===== config.mk =====
export PLATFORM = ihp-sg13g2
export DESIGN_NAME = minimig_sram_responder
export DESIGN_NICKNAME = d
export VERILOG_FILES = /design/src/rtl/minimig_sram_responder.sv
export SDC_FILE = /design/constraint.sdc
export NUM_CORES = 1
export LEC_CHECK = 0
export BUFFER_PORTS_ARGS = -buffer_cell sg13g2_buf_2
export CORE_MARGIN = 20
export CORE_UTILIZATION = 45
export CTS_CLUSTER_DIAMETER = 120
export DETAILED_ROUTE_END_ITERATION = 10
export PLACE_DENSITY = 0.85
export SKIP_CTS_REPAIR_TIMING = 1
export SLEW_MARGIN = 5
export SYNTH_ARGS = -nofsm -noshare
export SYNTH_HDL_FRONTEND = slang
export SYNTH_SLANG_ARGS = --single-unit

===== constraint.sdc =====
create_clock -name clk -period 1.2 [get_ports clk]
set_input_delay 0.06 -clock clk [delete_from_list [all_inputs] [get_ports clk]]
set_output_delay 0.06 -clock clk [all_outputs]
set_load 0.01 [all_outputs]

===== src/rtl/minimig_sram_responder.sv =====
// Board-side responder for the chipset SRAM bridge: captures async-SRAM-style
// accesses and services them from a synchronous backend over a req/ack handshake.
module minimig_sram_responder #(
   parameter int DEADLINE = 3
) (
   input  logic        clk,
   input  logic        _reset,
   input  logic        _oe,
   input  logic        _we,
   input  logic        _bhe,
   input  logic        _ble,
   input  logic [22:1] address,
   input  logic [15:0] data,
   output logic [15:0] ramdata,
   output logic        mem_req,
   output logic        mem_we,
   output logic [1:0]  mem_be,
   output logic [22:1] mem_addr,
   output logic [15:0] mem_wdata,
   input  logic [15:0] mem_rdata,
   input  logic        mem_ack,
   output logic        overrun
);

   typedef enum logic [1:0] {IDLE, REQ, DONE} state_t;

   localparam logic [3:0] DEADLINE_W = 4'(DEADLINE);

   state_t      state, state_next;
   logic        access;
   logic        is_write;
   logic        null_write;
   logic        changed;
   logic        capture;
   logic [2:0]  cnt;
   logic [3:0]  cnt_inc;

   always_ff @(posedge clk) begin
      if (!_reset) state <= IDLE;
      else         state <= state_next;
   end

   // A write with both byte lanes disabled is captured but never reaches the backend.
   always_comb begin
      access     = !_we || !_oe;
      is_write   = !_we;
      null_write = is_write && _bhe && _ble;
      changed    = (address != mem_addr) || (is_write != mem_we);
      cnt_inc    = {1'b0, cnt} + 4'd1;
      capture    = 1'b0;
      state_next = state;
      case (state)
         IDLE: begin
            if (access) begin
               capture    = 1'b1;
               state_next = null_write ? DONE : REQ;
            end
         end
         REQ: begin
            if (mem_ack) state_next = DONE;
         end
         DONE: begin
            if (!access) begin
               state_next = IDLE;
            end else if (changed) begin
               capture    = 1'b1;
               state_next = null_write ? DONE : REQ;
            end
         end
         default: state_next = IDLE;
      endcase
   end

   always_ff @(posedge clk) begin
      if (!_reset) begin
         mem_req   <= 1'b0;
         mem_we    <= 1'b0;
         mem_be    <= 2'b00;
         mem_addr  <= '0;
         mem_wdata <= '0;
         ramdata   <= '0;
         overrun   <= 1'b0;
         cnt       <= '0;
      end else if (capture) begin
         mem_addr  <= address;
         mem_wdata <= data;
         mem_we    <= is_write;
         mem_be    <= is_write ? {!_bhe, !_ble} : 2'b11;
         mem_req   <= !null_write;
         cnt       <= '0;
      end else if (state == REQ) begin
         if (mem_ack) begin
            mem_req <= 1'b0;
            if (!mem_we) ramdata <= mem_rdata;
         end else begin
            if (cnt != 3'd7) cnt <= cnt_inc[2:0];
            if (cnt_inc >= DEADLINE_W) overrun <= 1'b1;
         end
      end
   end

endmodule


===== ihp-sg13g2_excerpts/config.mk =====
# From ihp-sg13g2/config.mk (excerpt)
# The design's config.mk overrides what is set with ?=.
export DONT_USE_CELLS += \
sg13g2_lgcp_1 \
sg13g2_sighold \
sg13g2_slgcp_1 \
sg13g2_dfrbp_2
export MIN_ROUTING_LAYER    ?= Metal2
export MAX_ROUTING_LAYER    ?= Metal5

===== ihp-sg13g2_excerpts/tech.lef =====
# From ihp-sg13g2/lef/sg13g2_tech.lef (excerpt)
LAYER Metal1
  TYPE ROUTING ;
  DIRECTION HORIZONTAL ;
  PITCH 0.42 ;
  WIDTH 0.16 ;
END Metal1
LAYER Metal2
  TYPE ROUTING ;
  DIRECTION VERTICAL ;
  PITCH 0.48 ;
  WIDTH 0.20 ;
END Metal2
LAYER Metal3
  TYPE ROUTING ;
  DIRECTION HORIZONTAL ;
  PITCH 0.42 ;
  WIDTH 0.20 ;
END Metal3
LAYER Metal4
  TYPE ROUTING ;
  DIRECTION VERTICAL ;
  PITCH 0.48 ;
  WIDTH 0.20 ;
END Metal4
LAYER Metal5
  TYPE ROUTING ;
  DIRECTION HORIZONTAL ;
  PITCH 0.42 ;
  WIDTH 0.20 ;
END Metal5
# From ihp-sg13g2/lef/sg13g2_stdcell.lef (excerpt)
SITE CoreSite
  CLASS CORE ;
  SIZE 0.48 BY 3.78 ;
END CoreSite

===== ihp-sg13g2_excerpts/setRC.tcl =====
# From ihp-sg13g2/setRC.tcl (excerpt)
# kohm/um and pF/um, for estimates until the routed wires are extracted.
set_layer_rc -layer Metal2 -resistance 2.53519E-03 -capacitance 1.69121E-04
set_layer_rc -layer Metal3 -resistance 1.54329E-03 -capacitance 1.82832E-04
set_layer_rc -layer Metal4 -resistance 6.31424E-04 -capacitance 1.66454E-04
set_layer_rc -layer Metal5 -resistance 6.84051E-04 -capacitance 8.57431E-05
set_wire_rc -signal -resistance 2.07259E-03 -capacitance 1.73072E-04
set_wire_rc -clock -resistance 2.48603E-03 -capacitance 1.44812E-04

===== ihp-sg13g2_excerpts/cells.lib =====
/* Excerpt of the cell library that the flow read, with its values unchanged. Cells: for some kinds
   of gate, the type with the most instances after synthesis of the first run. It also covers part
   of the worst setup path after synthesis of the first run. Some of that path's arcs have their
   delay table, in full. Where several tables fit an arc's edges, the slowest sets its delay; tables
   that set no delay on this path are left out. The other tables are samples, cut to their first
   index points. Other cells, attributes and tables are omitted. */
/* ihp-sg13g2/lib/sg13g2_stdcell_typ_1p20V_25C.lib */
library (sg13g2_stdcell_typ_1p20V_25C) {
  delay_model : table_lookup;
  capacitive_load_unit (1,pf);
  leakage_power_unit : "1pW";
  time_unit : "1ns";
  voltage_unit : "1V";
  nom_temperature : 25;
  nom_voltage : 1.2;
  operating_conditions (sg13g2_stdcell_typ_1p20V_25C) {
    process : 1;
    temperature : 25;
    voltage : 1.2;
  }
  power_lut_template (POWER_7x7ds1) {
    variable_1 : input_transition_time;
    variable_2 : total_output_net_capacitance;
  }
  lu_table_template (TIMING_DELAY_7x7ds1) {
    variable_1 : input_net_transition;
    variable_2 : total_output_net_capacitance;
  }
  power_lut_template (passive_POWER_7x1ds1) {
    variable_1 : input_transition_time;
  }
  cell (sg13g2_buf_1) {
    area : 7.2576;
    cell_leakage_power : 110.317;
    pin (X) {
      direction : "output";
      function : "A";
      max_capacitance : 0.3;
    }
    pin (A) {
      direction : "input";
      capacitance : 0.00226339;
    }
  }
  cell (sg13g2_buf_8) {
    area : 23.5872;
    pin (X) {
      direction : "output";
      function : "A";
      max_capacitance : 2.4;
      timing () {
        related_pin : "A";
        timing_sense : positive_unate;
        timing_type : combinational;
        cell_rise (TIMING_DELAY_7x7ds1) {
          index_1 ("0.0186, 0.0966, 0.174, 0.3294, 0.6408, 1.263, 2.5074");
          index_2 ("0.001, 0.1872, 0.312, 0.5184, 0.864, 1.44, 2.4");
          values ( \
            "0.0558704, 0.128711, 0.172578, 0.244419, 0.365035, 0.565099, 0.898737", \
            "0.0936785, 0.167695, 0.211413, 0.283443, 0.403843, 0.604508, 0.938082", \
            "0.118276, 0.194256, 0.23788, 0.309986, 0.430223, 0.630608, 0.964049", \
            "0.153844, 0.234287, 0.277558, 0.348997, 0.468887, 0.668695, 1.00243", \
            "0.202884, 0.292883, 0.335451, 0.406911, 0.526009, 0.725633, 1.05896", \
            "0.269509, 0.377137, 0.419155, 0.489546, 0.608051, 0.806617, 1.13888", \
            "0.359444, 0.487487, 0.536873, 0.606497, 0.725066, 0.923544, 1.25452" \
          );
        }
      }
    }
    pin (A) {
      direction : "input";
      capacitance : 0.00856578;
    }
  }
  cell (sg13g2_dfrbpq_1) {
    area : 48.9888;
    cell_leakage_power : 510.516;
    pin (Q) {
      direction : "output";
      function : "IQ";
      max_capacitance : 0.3;
      timing () {
        related_pin : "CLK";
        timing_sense : non_unate;
        timing_type : rising_edge;
        cell_rise (TIMING_DELAY_7x7ds1) {
          index_1 ("0.0186, 0.0966, 0.174, 0.3294, 0.6408, 1.263, 2.5074");
          index_2 ("0.001, 0.0234, 0.039, 0.0648, 0.108, 0.18, 0.3");
          values ( \
            "0.156312, 0.221556, 0.264872, 0.336742, 0.456284, 0.655461, 0.98727", \
            "0.193883, 0.259702, 0.303134, 0.374646, 0.494267, 0.693571, 1.02603", \
            "0.219552, 0.28525, 0.328671, 0.400172, 0.519756, 0.718981, 1.05283", \
            "0.258003, 0.323679, 0.367198, 0.438686, 0.558207, 0.75734, 1.0894", \
            "0.313349, 0.378983, 0.422406, 0.494019, 0.613563, 0.812697, 1.14462", \
            "0.389671, 0.455303, 0.498808, 0.570266, 0.689911, 0.889149, 1.22102", \
            "0.492522, 0.55849, 0.601935, 0.673454, 0.793027, 0.992345, 1.32417" \
          );
        }
      }
    }
    pin (CLK) {
      direction : "input";
      capacitance : 0.00276968;
      internal_power () {
        rise_power (passive_POWER_7x1ds1) {
          index_1 ("0.0186, 0.0966");
          values ( \
            "0.0110468, 0.0106605" \
          );
        }
      }
    }
    pin (D) {
      direction : "input";
      capacitance : 0.00141962;
    }
    pin (RESET_B) {
      direction : "input";
      capacitance : 0.00508666;
    }
    ff (IQ,IQN) {
      clear : "RESET_B'";
      clocked_on : "CLK";
      next_state : "D";
    }
  }
  cell (sg13g2_nand4_1) {
    area : 10.8864;
    cell_leakage_power : 91.5718;
    pin (Y) {
      direction : "output";
      function : "!(A*B*C*D)";
      max_capacitance : 0.3;
      internal_power () {
        related_pin : "D";
        rise_power (POWER_7x7ds1) {
          index_1 ("0.0186, 0.0966, 0.174");
          index_2 ("0.001, 0.0234");
          values ( \
            "0.00263713, 0.00259477", \
            "0.00240867, 0.00250077", \
            "0.00243424, 0.00243788" \
          );
        }
      }
    }
    pin (A) {
      direction : "input";
      capacitance : 0.00287103;
    }
    pin (B) {
      direction : "input";
      capacitance : 0.00301034;
    }
    pin (C) {
      direction : "input";
      capacitance : 0.00302907;
    }
    pin (D) {
      direction : "input";
      capacitance : 0.00299934;
    }
  }
  cell (sg13g2_xor2_1) {
    area : 14.5152;
    pin (X) {
      direction : "output";
      function : "(A^B)";
      max_capacitance : 0.3;
      timing () {
        related_pin : "A";
        timing_sense : positive_unate;
        timing_type : combinational;
        when : "!B";
        cell_rise (TIMING_DELAY_7x7ds1) {
          index_1 ("0.0186, 0.0966, 0.174, 0.3294, 0.6408, 1.263, 2.5074");
          index_2 ("0.001, 0.0234, 0.039, 0.0648, 0.108, 0.18, 0.3");
          values ( \
            "0.0718354, 0.20564, 0.296091, 0.445045, 0.694123, 1.10901, 1.8009", \
            "0.108702, 0.241829, 0.332504, 0.481608, 0.731002, 1.14627, 1.83807", \
            "0.133612, 0.266107, 0.356604, 0.505868, 0.755481, 1.17018, 1.86198", \
            "0.170334, 0.302101, 0.392365, 0.541445, 0.790967, 1.2063, 1.8977", \
            "0.222817, 0.356297, 0.446345, 0.594935, 0.844276, 1.25952, 1.95092", \
            "0.293503, 0.432867, 0.521934, 0.669898, 0.91868, 1.33356, 2.0253", \
            "0.387629, 0.541088, 0.629822, 0.776436, 1.02483, 1.43892, 2.13028" \
          );
        }
      }
    }
    pin (A) {
      direction : "input";
      capacitance : 0.00574527;
    }
    pin (B) {
      direction : "input";
      capacitance : 0.00513561;
    }
  }
}

* Use of the excerpt's cells after synthesis of the first run
Cells by type:
- nand4_1 | count 82, total area 892.7 um2
- dfrbpq_1 | count 64, total area 3135.3 um2
- buf_1 | count 31, total area 225.0 um2
- xor2_1 | count 9, total area 130.6 um2
- buf_8 | count 2, total area 47.2 um2
- other types (23) | count 246, total area 2292.9 um2
- total | count 434, total area 6723.7 um2

* Cell delays on the worst setup path before layout of the first run
Ideal clock, no wire load.
Start of the path: kind register to register, launch clock arrival 0.0000 ns
Arc by arc:
- dfrbpq_1 | timing arc CLK -> Q, edge in and out rise -> rise, slew at the input 0.0000 ns, fanout 3, load 0.0181 pF, cell delay 0.1971 ns, output arrival 0.1971 ns
- xor2_1 | timing arc A -> X, edge in and out rise -> rise, slew at the input 0.0828 ns, fanout 2, load 0.0063 pF, cell delay 0.1335 ns, output arrival 0.3306 ns
- nand4_1 | timing arc D -> Y, edge in and out rise -> fall, slew at the input 0.0833 ns, fanout 1, load 0.0058 pF, cell delay 0.1433 ns, output arrival 0.4738 ns
- nor4_2 | timing arc A -> Y, edge in and out fall -> rise, slew at the input 0.1089 ns, fanout 8, load 0.0331 pF, cell delay 0.3326 ns, output arrival 0.8064 ns
- buf_8 | timing arc A -> X, edge in and out rise -> rise, slew at the input 0.3354 ns, fanout 10, load 0.0312 pF, cell delay 0.1678 ns, output arrival 0.9742 ns
- nand3_1 | timing arc B -> Y, edge in and out rise -> fall, slew at the input 0.0430 ns, fanout 1, load 0.0029 pF, cell delay 0.0732 ns, output arrival 1.0474 ns
- nand3_1 | timing arc B -> Y, edge in and out fall -> rise, slew at the input 0.0625 ns, fanout 1, load 0.0014 pF, cell delay 0.0463 ns, output arrival 1.0938 ns
At the end point: data arrival time 1.0938 ns, required time 1.0800 ns, setup slack -0.0138 ns

==> results of run 1 <==
## kinds of logic (layout without fill, tap and decap cells)
logic type	Yosys count	after routing
simple gates	231	231
flops	64	64
compound gates	63	63
buf+inv	51	325
xor+xnor	23	23
other cells	1	64
mux	1	1
## per-layer routing
metal	vias to the layer above	track usage, %	part of all wire, %
Metal4	0	0	6.5
Metal1	2269	-	-
Metal5	-	0	0
Metal2	2160	23.79	53
Metal3	252	13.44	40
## cell usage after synthesis (9+ instances only)
master	n	share of area (%)
sg13g2_dfrbpq_1	64	47
sg13g2_xnor2_1	14	3.0
sg13g2_a21oi_1	21	2.8
sg13g2_o21ai_1	21	2.8
sg13g2_nand2_1	47	5.1
sg13g2_and2_1	16	2.2
sg13g2_buf_1	31	3.3
sg13g2_a22oi_1	13	2.1
sg13g2_nand3_1	71	9.6
sg13g2_buf_2	11	1.5
sg13g2_xor2_1	9	1.9
sg13g2_nand4_1	82	13
## final cells by class
cell class | instances | area (um2) | area share, %
clock buffer | 30 | 486.3 | 4.691
inverter | 6 | 32.66 | 0.3151
multi-input combinational | 318 | 3215 | 31.02
sequential | 64 | 3155 | 30.44
tie | 64 | 464.5 | 4.481
timing repair buffer | 289 | 3012 | 29.06
## sequential cells by signal, indices dropped and copies added, names as in the netlist
| register | cells |
|---|---|
| mem_we | 1 |
| mem_addr | 22 |
| mem_req | 1 |
| state | 2 |
| mem_be | 2 |
| overrun | 1 |
| cnt | 3 |
| ramdata | 16 |
| mem_wdata | 16 |
## power by group
group	total, W	internal (W)	switching (W)
combinational	0.00105	0.000490	0.000563
sequential	0.00326	0.00316	0.000101
clock	0.00179	0.00113	0.000666
total	0.00611	0.00478	0.00133
## critical path, delay by kind of cell, from the launching register on
family        cells  cell delay (ns)
xor+xnor          1             0.14
flops             1             0.19
buf+inv           3             0.38
simple gates      4             0.55
## metrics by stage
step / instances / area (um2)
5_1_grt: 771 / 10370
3_3_place_gp: 678 / 8867
6_report: 771 / 10370
2_1_floorplan: 497 / 7187
4_1_cts: 708 / 9353
3_5_place_dp: 678 / 8867
## worst max path at each step
stage                               from                        end  slack, ns  cells after the start
6_report       mem_addr[14]$_SDFFE_PN0P_   mem_addr[5]$_SDFFE_PN0P_      -0.18                      8
5_1_grt        mem_addr[14]$_SDFFE_PN0P_  mem_addr[15]$_SDFFE_PN0P_      -0.22                      8
4_1_cts        mem_addr[20]$_SDFFE_PN0P_  mem_addr[13]$_SDFFE_PN0P_      -0.14                      8
3_5_place_dp   mem_addr[20]$_SDFFE_PN0P_  mem_addr[13]$_SDFFE_PN0P_      -0.13                      8
3_3_place_gp   mem_addr[11]$_SDFFE_PN0P_  mem_addr[18]$_SDFFE_PN0P_      -0.06                      7
2_1_floorplan  mem_addr[15]$_SDFFE_PN0P_  mem_addr[10]$_SDFFE_PN0P_    0.00003                      6
==> results.sh, run 1 <==
export IMPL_run_status="finished, violations left"
export IMPL_failed_checks="negative hold slack, max-fanout violations, negative setup slack"
export IMPL_synth_yosys_seq_area_share_pct=46.63
export IMPL_drv_slew=0
export IMPL_post_route_cells_drive_above_1_share_pct=24.64
export IMPL_simple_logic_cell_fraction_of_the_synthesized_area_pct=32.41
export IMPL_maxClockFrequency_ghz=0.7254
export IMPL_cts_tree="done"
export IMPL_postSynthRegisterBits=64
export IMPL_clk_pin_slew_ns=0.04
export IMPL_nWellTaps=0
export IMPL_fillerInstances=611
export IMPL_power_per_cell_area_nw_per_um2=589.0
export IMPL_hold_worst_slack_ns=-0.008832
export IMPL_metal3_wire_length_um=8183
export IMPL_relSlewSlack_pct=89.25
export IMPL_reg2reg_to="mem_addr[5]$_SDFFE_PN0P_"
export IMPL_whs_path_depth=3
export IMPL_wire_length_of_the_first_global_routing_pass_um=27000
export IMPL_cp_endpoint_kind="register"
export IMPL_synthesis_instances=434
export IMPL_worstSetupPathType="register to register"
export IMPL_core_um2=14290
export IMPL_path_max_fanout=7
export IMPL_clock_latency_ns=0.34
export IMPL_htree_levels=4
export IMPL_synthesis_yosys_warnings=1
export IMPL_finalWorstPathRequiredPeriod_ns=1.379
export IMPL_cp_slowest_cell="sg13g2_nand4_1"
export IMPL_start_util_pct=47.07
export IMPL_max_cap_violations=0
export IMPL_skew_ns=0.005357
export IMPL_vdd_ir_drop_worst_mv=12.17
export IMPL_antennaDiodeCount=0
export IMPL_most_used_cells_in_the_layout_excluding_fill_and_tap_cells="sg13g2_buf_2 (131), sg13g2_buf_1 (107), sg13g2_nand4_1 (82), sg13g2_nand3_1 (71), sg13g2_tiehi (64)"
export IMPL_timing_hold_worst_class="input pin to register"
export IMPL_ant_nets=0
export IMPL_fp_rows=31
export IMPL_routed_wirelength_um=20430
export IMPL_final_common_cell="sg13g2_buf_2"
export IMPL_netlist_area_um2=6724
export IMPL_clock_path_buffers=2
export IMPL_firstDrtPassIters=4
export IMPL_holdPathEnd="mem_addr[8]$_SDFFE_PN0P_"
export IMPL_global_route_usage_total_pct=8.991
export IMPL_final_period_utilization_pct=114.9
export IMPL_route_detailed_drc=0
export IMPL_yosys_area_share_xor_xnor_pct=4.965
export IMPL_detailroute_via_count=4681
export IMPL_clk_root_buffer_cell="sg13g2_buf_4"
export IMPL_1st_iter_drt_viols=316
export IMPL_cts_buffers=17
export IMPL_critical_path_max_stage_delay_ns=0.21
export IMPL_maximum_number_of_pins_on_one_net_before_global_route_repair=17
export IMPL_holdCritStartpoint="address[8]"
export IMPL_number_of_max_fanout_violations_in_the_final_report=1
export IMPL_cts_sinks=64
export IMPL_synth_compound_gate_area_share_pct=9.384
export IMPL_crit_required_ns=1.41
export IMPL_finish_net_count=821
export IMPL_setup_total_negative_slack_ns=-5.036
export IMPL_leakagePower_nw=334.6
export IMPL_final_core_util_pct=72.56
export IMPL_worstRegToRegCells=8
export IMPL_die_height_um=162.2
export IMPL_post_synth_num_cell_types=28
export IMPL_dr_wl_metal4_um=1324
export IMPL_worst_slew_pin_transition_ns=0.2695
export IMPL_via_density_per_instance=6.071
export IMPL_fp_dieArea_um2=26320
export IMPL_vias_in_the_first_global_route=4075
export IMPL_metal2Wirelength_um=10920
export IMPL_die_w_um=162.2
export IMPL_synth_top_flop_cell="sg13g2_dfrbpq_1"
export IMPL_crit_reg2reg_launch="mem_addr[14]$_SDFFE_PN0P_"
export IMPL_finalSetupViolations=46
export IMPL_areaGrowthSynthToFinish_pct=54.16
export IMPL_synth_mux_area_fraction_pct=0.2699
export IMPL_top_level_ports=120
export IMPL_grt_overflow_total=0
export IMPL_setup_ws_ns=-0.1785
export IMPL_worstPathArrival_ns=1.59
export IMPL_power_total_w=0.006105
export IMPL_preCtsSetupSlack_ns=-0.1318
export IMPL_dp_hpwl_um=14590
export IMPL_start_kind="register"
export IMPL_grt_setup_unrepaired="true"
export IMPL_r2r_slack_ns=-0.18
export IMPL_crit_chain="xnor2_1 -> nand4_1 -> buf_1 -> nor4_2 -> buf_2 -> buf_8 -> nand3_1 -> nand4_1"
export IMPL_place_congestion=0.5627
export IMPL_synth_comb_area_leader="simple AND/OR/NAND/NOR gates"
export IMPL_routed_wire_length_per_instance_um=26.49
export IMPL_critical_path_top_cell_by_count="sg13g2_nand4_1"
export IMPL_number_of_antenna_violations_at_the_first_check_in_global_routing=0
export IMPL_hold_viol_final=1
export IMPL_synth_avg_cell_area_um2=15.49
export IMPL_io_buffer_count=119
(Power assumes the default switching activity.)
==> run 2: changes to the inputs <==
--- a/config.mk
+++ b/config.mk
@@ -10,9 +10,10 @@
 export CORE_UTILIZATION = 45
 export CTS_CLUSTER_DIAMETER = 120
 export DETAILED_ROUTE_END_ITERATION = 10
+export HOLD_SLACK_MARGIN = 0.06
 export PLACE_DENSITY = 0.85
 export SKIP_CTS_REPAIR_TIMING = 1
-export SLEW_MARGIN = 5
+export SLEW_MARGIN = 40
 export SYNTH_ARGS = -nofsm -noshare
 export SYNTH_HDL_FRONTEND = slang
 export SYNTH_SLANG_ARGS = --single-unit
==> run 2 against run 1 <==
The run ends with max-fanout violations, negative setup slack unresolved. Register-to-register slack gained 0.02 ns. Sequential power is essentially flat. Fmax grew 1.5%. Via count grew 3.1%. Global-route usage is the same. Critical path depth is the same. Flip-flop and latch count is the same. Highest routed layer is now Metal5.
==> results.sh, run 2 (synthesized netlist as in run 1, its figures left out) <==
export IMPL_reg_top3="mem_addr x22, mem_wdata x16, ramdata x16"
export IMPL_start_util_pct=47.07
export IMPL_cts_tree="done"
export IMPL_top_level_ports=120
export IMPL_cp_endpoint_kind="register"
export IMPL_fillerInstances=597
export IMPL_worstSetupPathType="register to register"
export IMPL_finish_net_count=834
export IMPL_global_route_usage_total_pct=8.991
export IMPL_cts_buffers=17
export IMPL_clk_pin_slew_ns=0.03
export IMPL_number_of_max_fanout_violations_in_the_final_report=1
export IMPL_place_congestion=0.5627
export IMPL_cellInternalPower_w=0.004798
export IMPL_grt_setup_unrepaired="true"
export IMPL_areaGrowthSynthToFinish_pct=57.31
export IMPL_most_used_cells_in_the_layout_excluding_fill_and_tap_cells="sg13g2_buf_2 (131), sg13g2_buf_1 (107), sg13g2_nand4_1 (82), sg13g2_nand3_1 (71), sg13g2_tiehi (64)"
export IMPL_nWellTaps=0
export IMPL_crit_required_ns=1.40
export IMPL_io_buffer_count=119
export IMPL_fp_dieArea_um2=26320
export IMPL_start_kind="register"
export IMPL_post_route_cells_drive_above_1_share_pct=24.23
export IMPL_timing_hold_worst_class="input pin to register"
export IMPL_dp_hpwl_um=14590
export IMPL_number_of_antenna_violations_at_the_first_check_in_global_routing=0
export IMPL_relSlewSlack_pct=89.15
export IMPL_finalSetupViolations=46
export IMPL_die_height_um=162.2
export IMPL_via_density_per_instance=6.157
export IMPL_die_w_um=162.2
export IMPL_final_core_util_pct=74.04
export IMPL_cp_top_family="simple AND/OR/NAND/NOR gates"
export IMPL_most_flops_register="mem_addr"
export IMPL_power_per_cell_area_nw_per_um2=579.8
export IMPL_htree_levels=4
export IMPL_failed_checks="max-fanout violations, negative setup slack"
export IMPL_skew_ns=0.004656
export IMPL_grt_overflow_total=0
export IMPL_detailroute_via_count=4827
export IMPL_antennaDiodeCount=0
export IMPL_vias_in_the_first_global_route=4075
export IMPL_worstPathArrival_ns=1.56
export IMPL_setup_total_negative_slack_ns=-4.785
export IMPL_final_period_utilization_pct=113.2
export IMPL_core_um2=14290
export IMPL_flip_flop_count_of_the_largest_register_all_copies_and_words_added=22
export IMPL_maxClockFrequency_ghz=0.7361
export IMPL_routed_wirelength_um=21380
export IMPL_finalWorstPathRequiredPeriod_ns=1.358
export IMPL_fin_area_um2=10580
export IMPL_leakagePower_nw=325.9
export IMPL_wire_length_of_the_first_global_routing_pass_um=27000
export IMPL_share_clk_of_total_power_pct=29.1
export IMPL_ant_nets=0
export IMPL_final_common_cell="sg13g2_buf_2"
export IMPL_routed_wire_length_per_instance_um=27.27
export IMPL_worst_slew_pin_transition_ns=0.2722
export IMPL_cts_sinks=64
export IMPL_clock_latency_ns=0.33
export IMPL_drv_slew=0
export IMPL_netSwitchingFraction_pct=21.77
export IMPL_place_area_um2=8867
export IMPL_crit_chain="xnor2_1 -> nand4_1 -> buf_1 -> nor4_2 -> buf_2 -> buf_1 -> nand3_1 -> nand4_1"
export IMPL_1st_iter_drt_viols=372
export IMPL_route_detailed_drc=0
export IMPL_clk_root_buffer_cell="sg13g2_buf_4"
export IMPL_max_cap_violations=0
export IMPL_combinationalPowerShare_pct=17.7
export IMPL_run_status="finished, violations left"
export IMPL_hold_viol_final=0
export IMPL_setup_ws_ns=-0.1584
export IMPL_power_switching_w=0.001335
export IMPL_path_max_fanout=4
export IMPL_critical_path_max_stage_delay_ns=0.19
export IMPL_cp_buffers_inverters=3
export IMPL_cp_slowest_cell="sg13g2_dfrbpq_2"
export IMPL_sequentialPowerShare_pct=53.2
export IMPL_maximum_number_of_pins_on_one_net_before_global_route_repair=17
export IMPL_fp_rows=31
export IMPL_vdd_ir_drop_worst_mv=10.28
export IMPL_firstDrtPassIters=4
export IMPL_clock_path_buffers=2
## run 2: changes by cell type in the layout (fill, tap and decap cells not counted)
| cell | before | now |
|---|---|---|
| sg13g2_dlygate4sd3_1 | 45 | 58 |
## run 2: worst register-to-register path: stages (launching register included)
cell and delay [ns]:
sg13g2_dfrbpq_2 0.19, sg13g2_xnor2_1 0.15, sg13g2_nand4_1 0.17, sg13g2_buf_1 0.11, sg13g2_nor4_2 0.16, sg13g2_buf_2 0.15, sg13g2_buf_1 0.09, sg13g2_nand3_1 0.11
sg13g2_nand4_1 0.09
## run 2: final timing paths
path,from,end,slack (ns),cells past startpoint
max,mem_addr[8]$_SDFFE_PN0P_,mem_addr[18]$_SDFFE_PN0P_,-0.16,8
min,_oe,state[1]$_SDFFE_PN0P_,0.1,3
max reg2reg,mem_addr[8]$_SDFFE_PN0P_,mem_addr[18]$_SDFFE_PN0P_,-0.16,8
min reg2reg,overrun$_SDFFE_PN0P_,overrun$_SDFFE_PN0P_,0.30,2
## run 2: power groups by stage
stage	Sequential [W]	Clock (W)	Combinational [W]
6_report	0.00326	0.00178	0.00109
2_1_floorplan	0.00332	0	0.000383
5_1_grt	0.00328	0.00190	0.00117
4_1_cts	0.00325	0.00180	0.000892
3_3_place_gp	0.00326	0	0.000853
3_5_place_dp	0.00328	0	0.000886
## run 2: area by class of cell
class	count	area, um2	share of cell area [%]
repair buffers	302	3224	30.48
multi-input cells	318	3215	30.39
flip-flops and latches	64	3155	29.83
clock buffers	30	486.3	4.597
tie cells	64	464.5	4.391
inverters	6	32.66	0.3087
## run 2: per-stage QoR
stage          instances  total power (W)  hold slack (ns)  worst slack [ns]
6_report             784         0.006133          0.09845           -0.1584
5_1_grt              784         0.006352          0.09281           -0.2337
4_1_cts              708         0.005944          -0.1161           -0.1428
3_5_place_dp         678         0.004162           0.2365           -0.1318
3_3_place_gp         678         0.004117           0.2315          -0.05730
2_1_floorplan        497         0.003699           0.1658        0.00003453
## run 2: per-layer routing
metal	GRT usage [%]	routed length, um
Metal2	23.79	11190
Metal3	13.44	8371
Metal4	0	1811
Metal5	0	4
==> run 3: changes to the inputs <==
--- a/config.mk
+++ b/config.mk
@@ -6,12 +6,11 @@
 export NUM_CORES = 1
 export LEC_CHECK = 0
 export BUFFER_PORTS_ARGS = -buffer_cell sg13g2_buf_2
-export CORE_MARGIN = 20
 export CORE_UTILIZATION = 45
 export CTS_CLUSTER_DIAMETER = 120
 export DETAILED_ROUTE_END_ITERATION = 10
 export HOLD_SLACK_MARGIN = 0.06
-export PLACE_DENSITY = 0.85
+export PLACE_DENSITY = 0.82
 export SKIP_CTS_REPAIR_TIMING = 1
 export SLEW_MARGIN = 40
 export SYNTH_ARGS = -nofsm -noshare
==> constraint.sdc (replaced) <==
create_clock -name clk -period 1.7 [get_ports clk]
set_input_delay 0.085 -clock clk [delete_from_list [all_inputs] [get_ports clk]]
set_output_delay 0.085 -clock clk [all_outputs]
set_load 0.01 [all_outputs]
==> run 3 against run 2 <==
The flow finishes with violations (max-fanout violations). Clock skew rose by 0.0019 ns. Worst hold slack lost 0.038 ns. Critical path depth fell by 2. Cell area down 8.7%. Fmax fell by 13%. Sequential share of layout area increased by 2.6 points.
==> results.sh, run 3 (synthesized netlist as in run 1, its figures left out) <==
export IMPL_run_status="finished, violations left"
export IMPL_failed_checks="max-fanout violations"
export IMPL_netSwitchingFraction_pct=20.47
export IMPL_most_flops_register="mem_addr"
export IMPL_worst_slew_pin_transition_ns=0.3788
export IMPL_routed_wire_length_per_instance_um=25.27
export IMPL_most_used_cells_in_the_layout_excluding_fill_and_tap_cells="sg13g2_buf_2 (124), sg13g2_nand4_1 (82), sg13g2_nand3_1 (71), sg13g2_dfrbpq_1 (64), sg13g2_tiehi (64)"
export IMPL_grt_setup_unrepaired="false"
export IMPL_crit_end="mem_wdata[0]$_SDFFE_PN0P_"
export IMPL_final_common_cell="sg13g2_buf_2"
export IMPL_vias_in_the_first_global_route=3897
export IMPL_path_max_fanout=8
export IMPL_power_switching_w=0.0008343
export IMPL_maximum_number_of_pins_on_one_net_before_global_route_repair=17
export IMPL_cts_sinks=64
export IMPL_max_cap_violations=0
export IMPL_routed_wirelength_um=17790
export IMPL_hold_viol_final=0
export IMPL_combinationalPowerShare_pct=15.7
export IMPL_reg2reg_to="mem_wdata[0]$_SDFFE_PN0P_"
export IMPL_top_level_ports=120
export IMPL_critical_path_top_cell_by_count="sg13g2_nand4_1"
export IMPL_1st_iter_drt_viols=337
export IMPL_ant_nets=0
export IMPL_holdCritStartpoint="_reset"
export IMPL_maxClockFrequency_ghz=0.6436
export IMPL_path_depth=6
export IMPL_cellInternalPower_w=0.003240
export IMPL_antennaDiodeCount=0
export IMPL_finalSetupViolations=0
export IMPL_core_um2=14290
export IMPL_post_route_cells_drive_above_1_share_pct=20.74
export IMPL_r2r_slack_ns=0.15
export IMPL_vdd_ir_drop_worst_mv=8.316
export IMPL_dr_wl_metal4_um=1123
export IMPL_die_height_um=157.2
export IMPL_clock_latency_ns=0.33
export IMPL_setup_ws_ns=0.1461
export IMPL_fp_dieArea_um2=24720
export IMPL_metal3_wire_length_um=7366
export IMPL_wire_length_of_the_first_global_routing_pass_um=25120
export IMPL_skew_ns=0.006513
export IMPL_worstRegToRegCells=6
export IMPL_dp_hpwl_um=13250
export IMPL_cts_buffers=17
export IMPL_grt_overflow_total=0
export IMPL_fp_rows=31
export IMPL_sequentialPowerShare_pct=56.7
export IMPL_cts_tree="done"
export IMPL_relSlewSlack_pct=84.89
export IMPL_setup_worst_path_start="mem_addr[20]$_SDFFE_PN0P_"
export IMPL_htree_levels=4
export IMPL_firstDrtPassIters=4
export IMPL_worstPathArrival_ns=1.76
export IMPL_drv_slew=0
export IMPL_crit_reg2reg_launch="mem_addr[20]$_SDFFE_PN0P_"
export IMPL_timing_hold_worst_class="input pin to register"
export IMPL_number_of_antenna_violations_at_the_first_check_in_global_routing=0
export IMPL_clk_root_buffer_cell="sg13g2_buf_4"
export IMPL_crit_chain="xor2_1 -> nor4_1 -> and2_1 -> buf_1 -> nand4_1 -> nand4_1"
export IMPL_finish_net_count=767
export IMPL_final_period_utilization_pct=91.40
export IMPL_clk_pin_slew_ns=0.03
export IMPL_io_buffer_count=119
export IMPL_leakagePower_nw=359.9
export IMPL_areaGrowthSynthToFinish_pct=43.69
export IMPL_route_detailed_drc=0
export IMPL_reg_top3="mem_addr x22, mem_wdata x16, ramdata x16"
export IMPL_metal2Wirelength_um=9281
export IMPL_cp_top_family="simple AND/OR/NAND/NOR gates"
export IMPL_global_route_usage_total_pct=8.938
export IMPL_worstSetupPathType="register to register"
export IMPL_cp_endpoint_kind="register"
export IMPL_cp_slowest_cell="sg13g2_nor4_1"
export IMPL_power_per_cell_area_nw_per_um2=421.8
export IMPL_flip_flop_count_of_the_largest_register_all_copies_and_words_added=22
export IMPL_share_clk_of_total_power_pct=27.6
export IMPL_finalWorstPathRequiredPeriod_ns=1.554
export IMPL_preCtsSetupSlack_ns=0.1752
export IMPL_crit_required_ns=1.90
export IMPL_clock_path_buffers=2
export IMPL_start_util_pct=47.07
export IMPL_start_kind="register"
export IMPL_detailroute_via_count=4351
export IMPL_die_w_um=157.2
export IMPL_number_of_max_fanout_violations_in_the_final_report=1
export IMPL_nWellTaps=0
export IMPL_setup_total_negative_slack_ns=0
export IMPL_place_congestion=0.5344
export IMPL_via_density_per_instance=6.180
export IMPL_cp_buffers_inverters=1
export IMPL_critical_path_max_stage_delay_ns=0.35
run 3: power groups by stage:
stage / registers (W) / logic (W) / clock network, W
after global routing: 0.00233 / 0.000701 / 0.00121
after global placement: 0.00232 / 0.000533 / 0
final: 0.00231 / 0.000639 / 0.00112
after CTS: 0.00231 / 0.000550 / 0.00114
after detailed placement: 0.00233 / 0.000547 / 0
after floorplan: 0.00234 / 0.000270 / 0
run 3: layout make-up:
class | instances | area, um2
inverters | 6 | 32.66
multi-input cells | 318 | 3166
repair buffers | 235 | 2471
tie cells | 64 | 464.5
flip-flops and latches | 64 | 3135
fillers | 676 | 4625
clock buffers | 17 | 391.9
run 3: per-layer routing:
layer / GRT usage (%) / vias to the layer above / part of all wire [%]
Metal4: 0.3306 / 2 / 6.3
Metal2: 22.94 / 1986 / 52
Metal3: 13.55 / 225 / 41
Metal1: - / 2138 / -
Metal5: 0 / - / 0.096
run 3: how the worst min path moves through the flow:
stage | cells past startpoint | endpoint | slack (ns)
global route | 3 | overrun$_SDFFE_PN0P_ | 0.06
CTS | 3 | ramdata[3]$_SDFFE_PN0P_ | -0.09
global placement | 3 | ramdata[8]$_SDFFE_PN0P_ | 0.26
floorplan | 2 | mem_addr[17]$_SDFFE_PN0P_ | 0.19
detailed placement | 3 | ramdata[7]$_SDFFE_PN0P_ | 0.26
finish | 3 | overrun$_SDFFE_PN0P_ | 0.06
run 3: per-stage QoR:
stage	power, W	instance area (um2)	std cells	util [%]	hold slack, ns
6_report	0.004075	9662	704	67.63	0.06026
5_1_grt	0.004241	9662	704	67.63	0.06380
4_1_cts	0.004004	8727	647	61.09	-0.08778
3_5_place_dp	0.002877	8335	630	58.34	0.2606
3_3_place_gp	0.002856	8335	630	58.34	0.2559
2_1_floorplan	0.002609	7181	497	-	0.1908
run 3: worst reg2reg max path, stage delays in order (launching register included):
cell,delay (ns)
sg13g2_dfrbpq_1,0.21
sg13g2_xor2_1,0.12
sg13g2_nor4_1,0.35
sg13g2_and2_1,0.28
sg13g2_buf_1,0.21
sg13g2_nand4_1,0.18
sg13g2_nand4_1,0.08
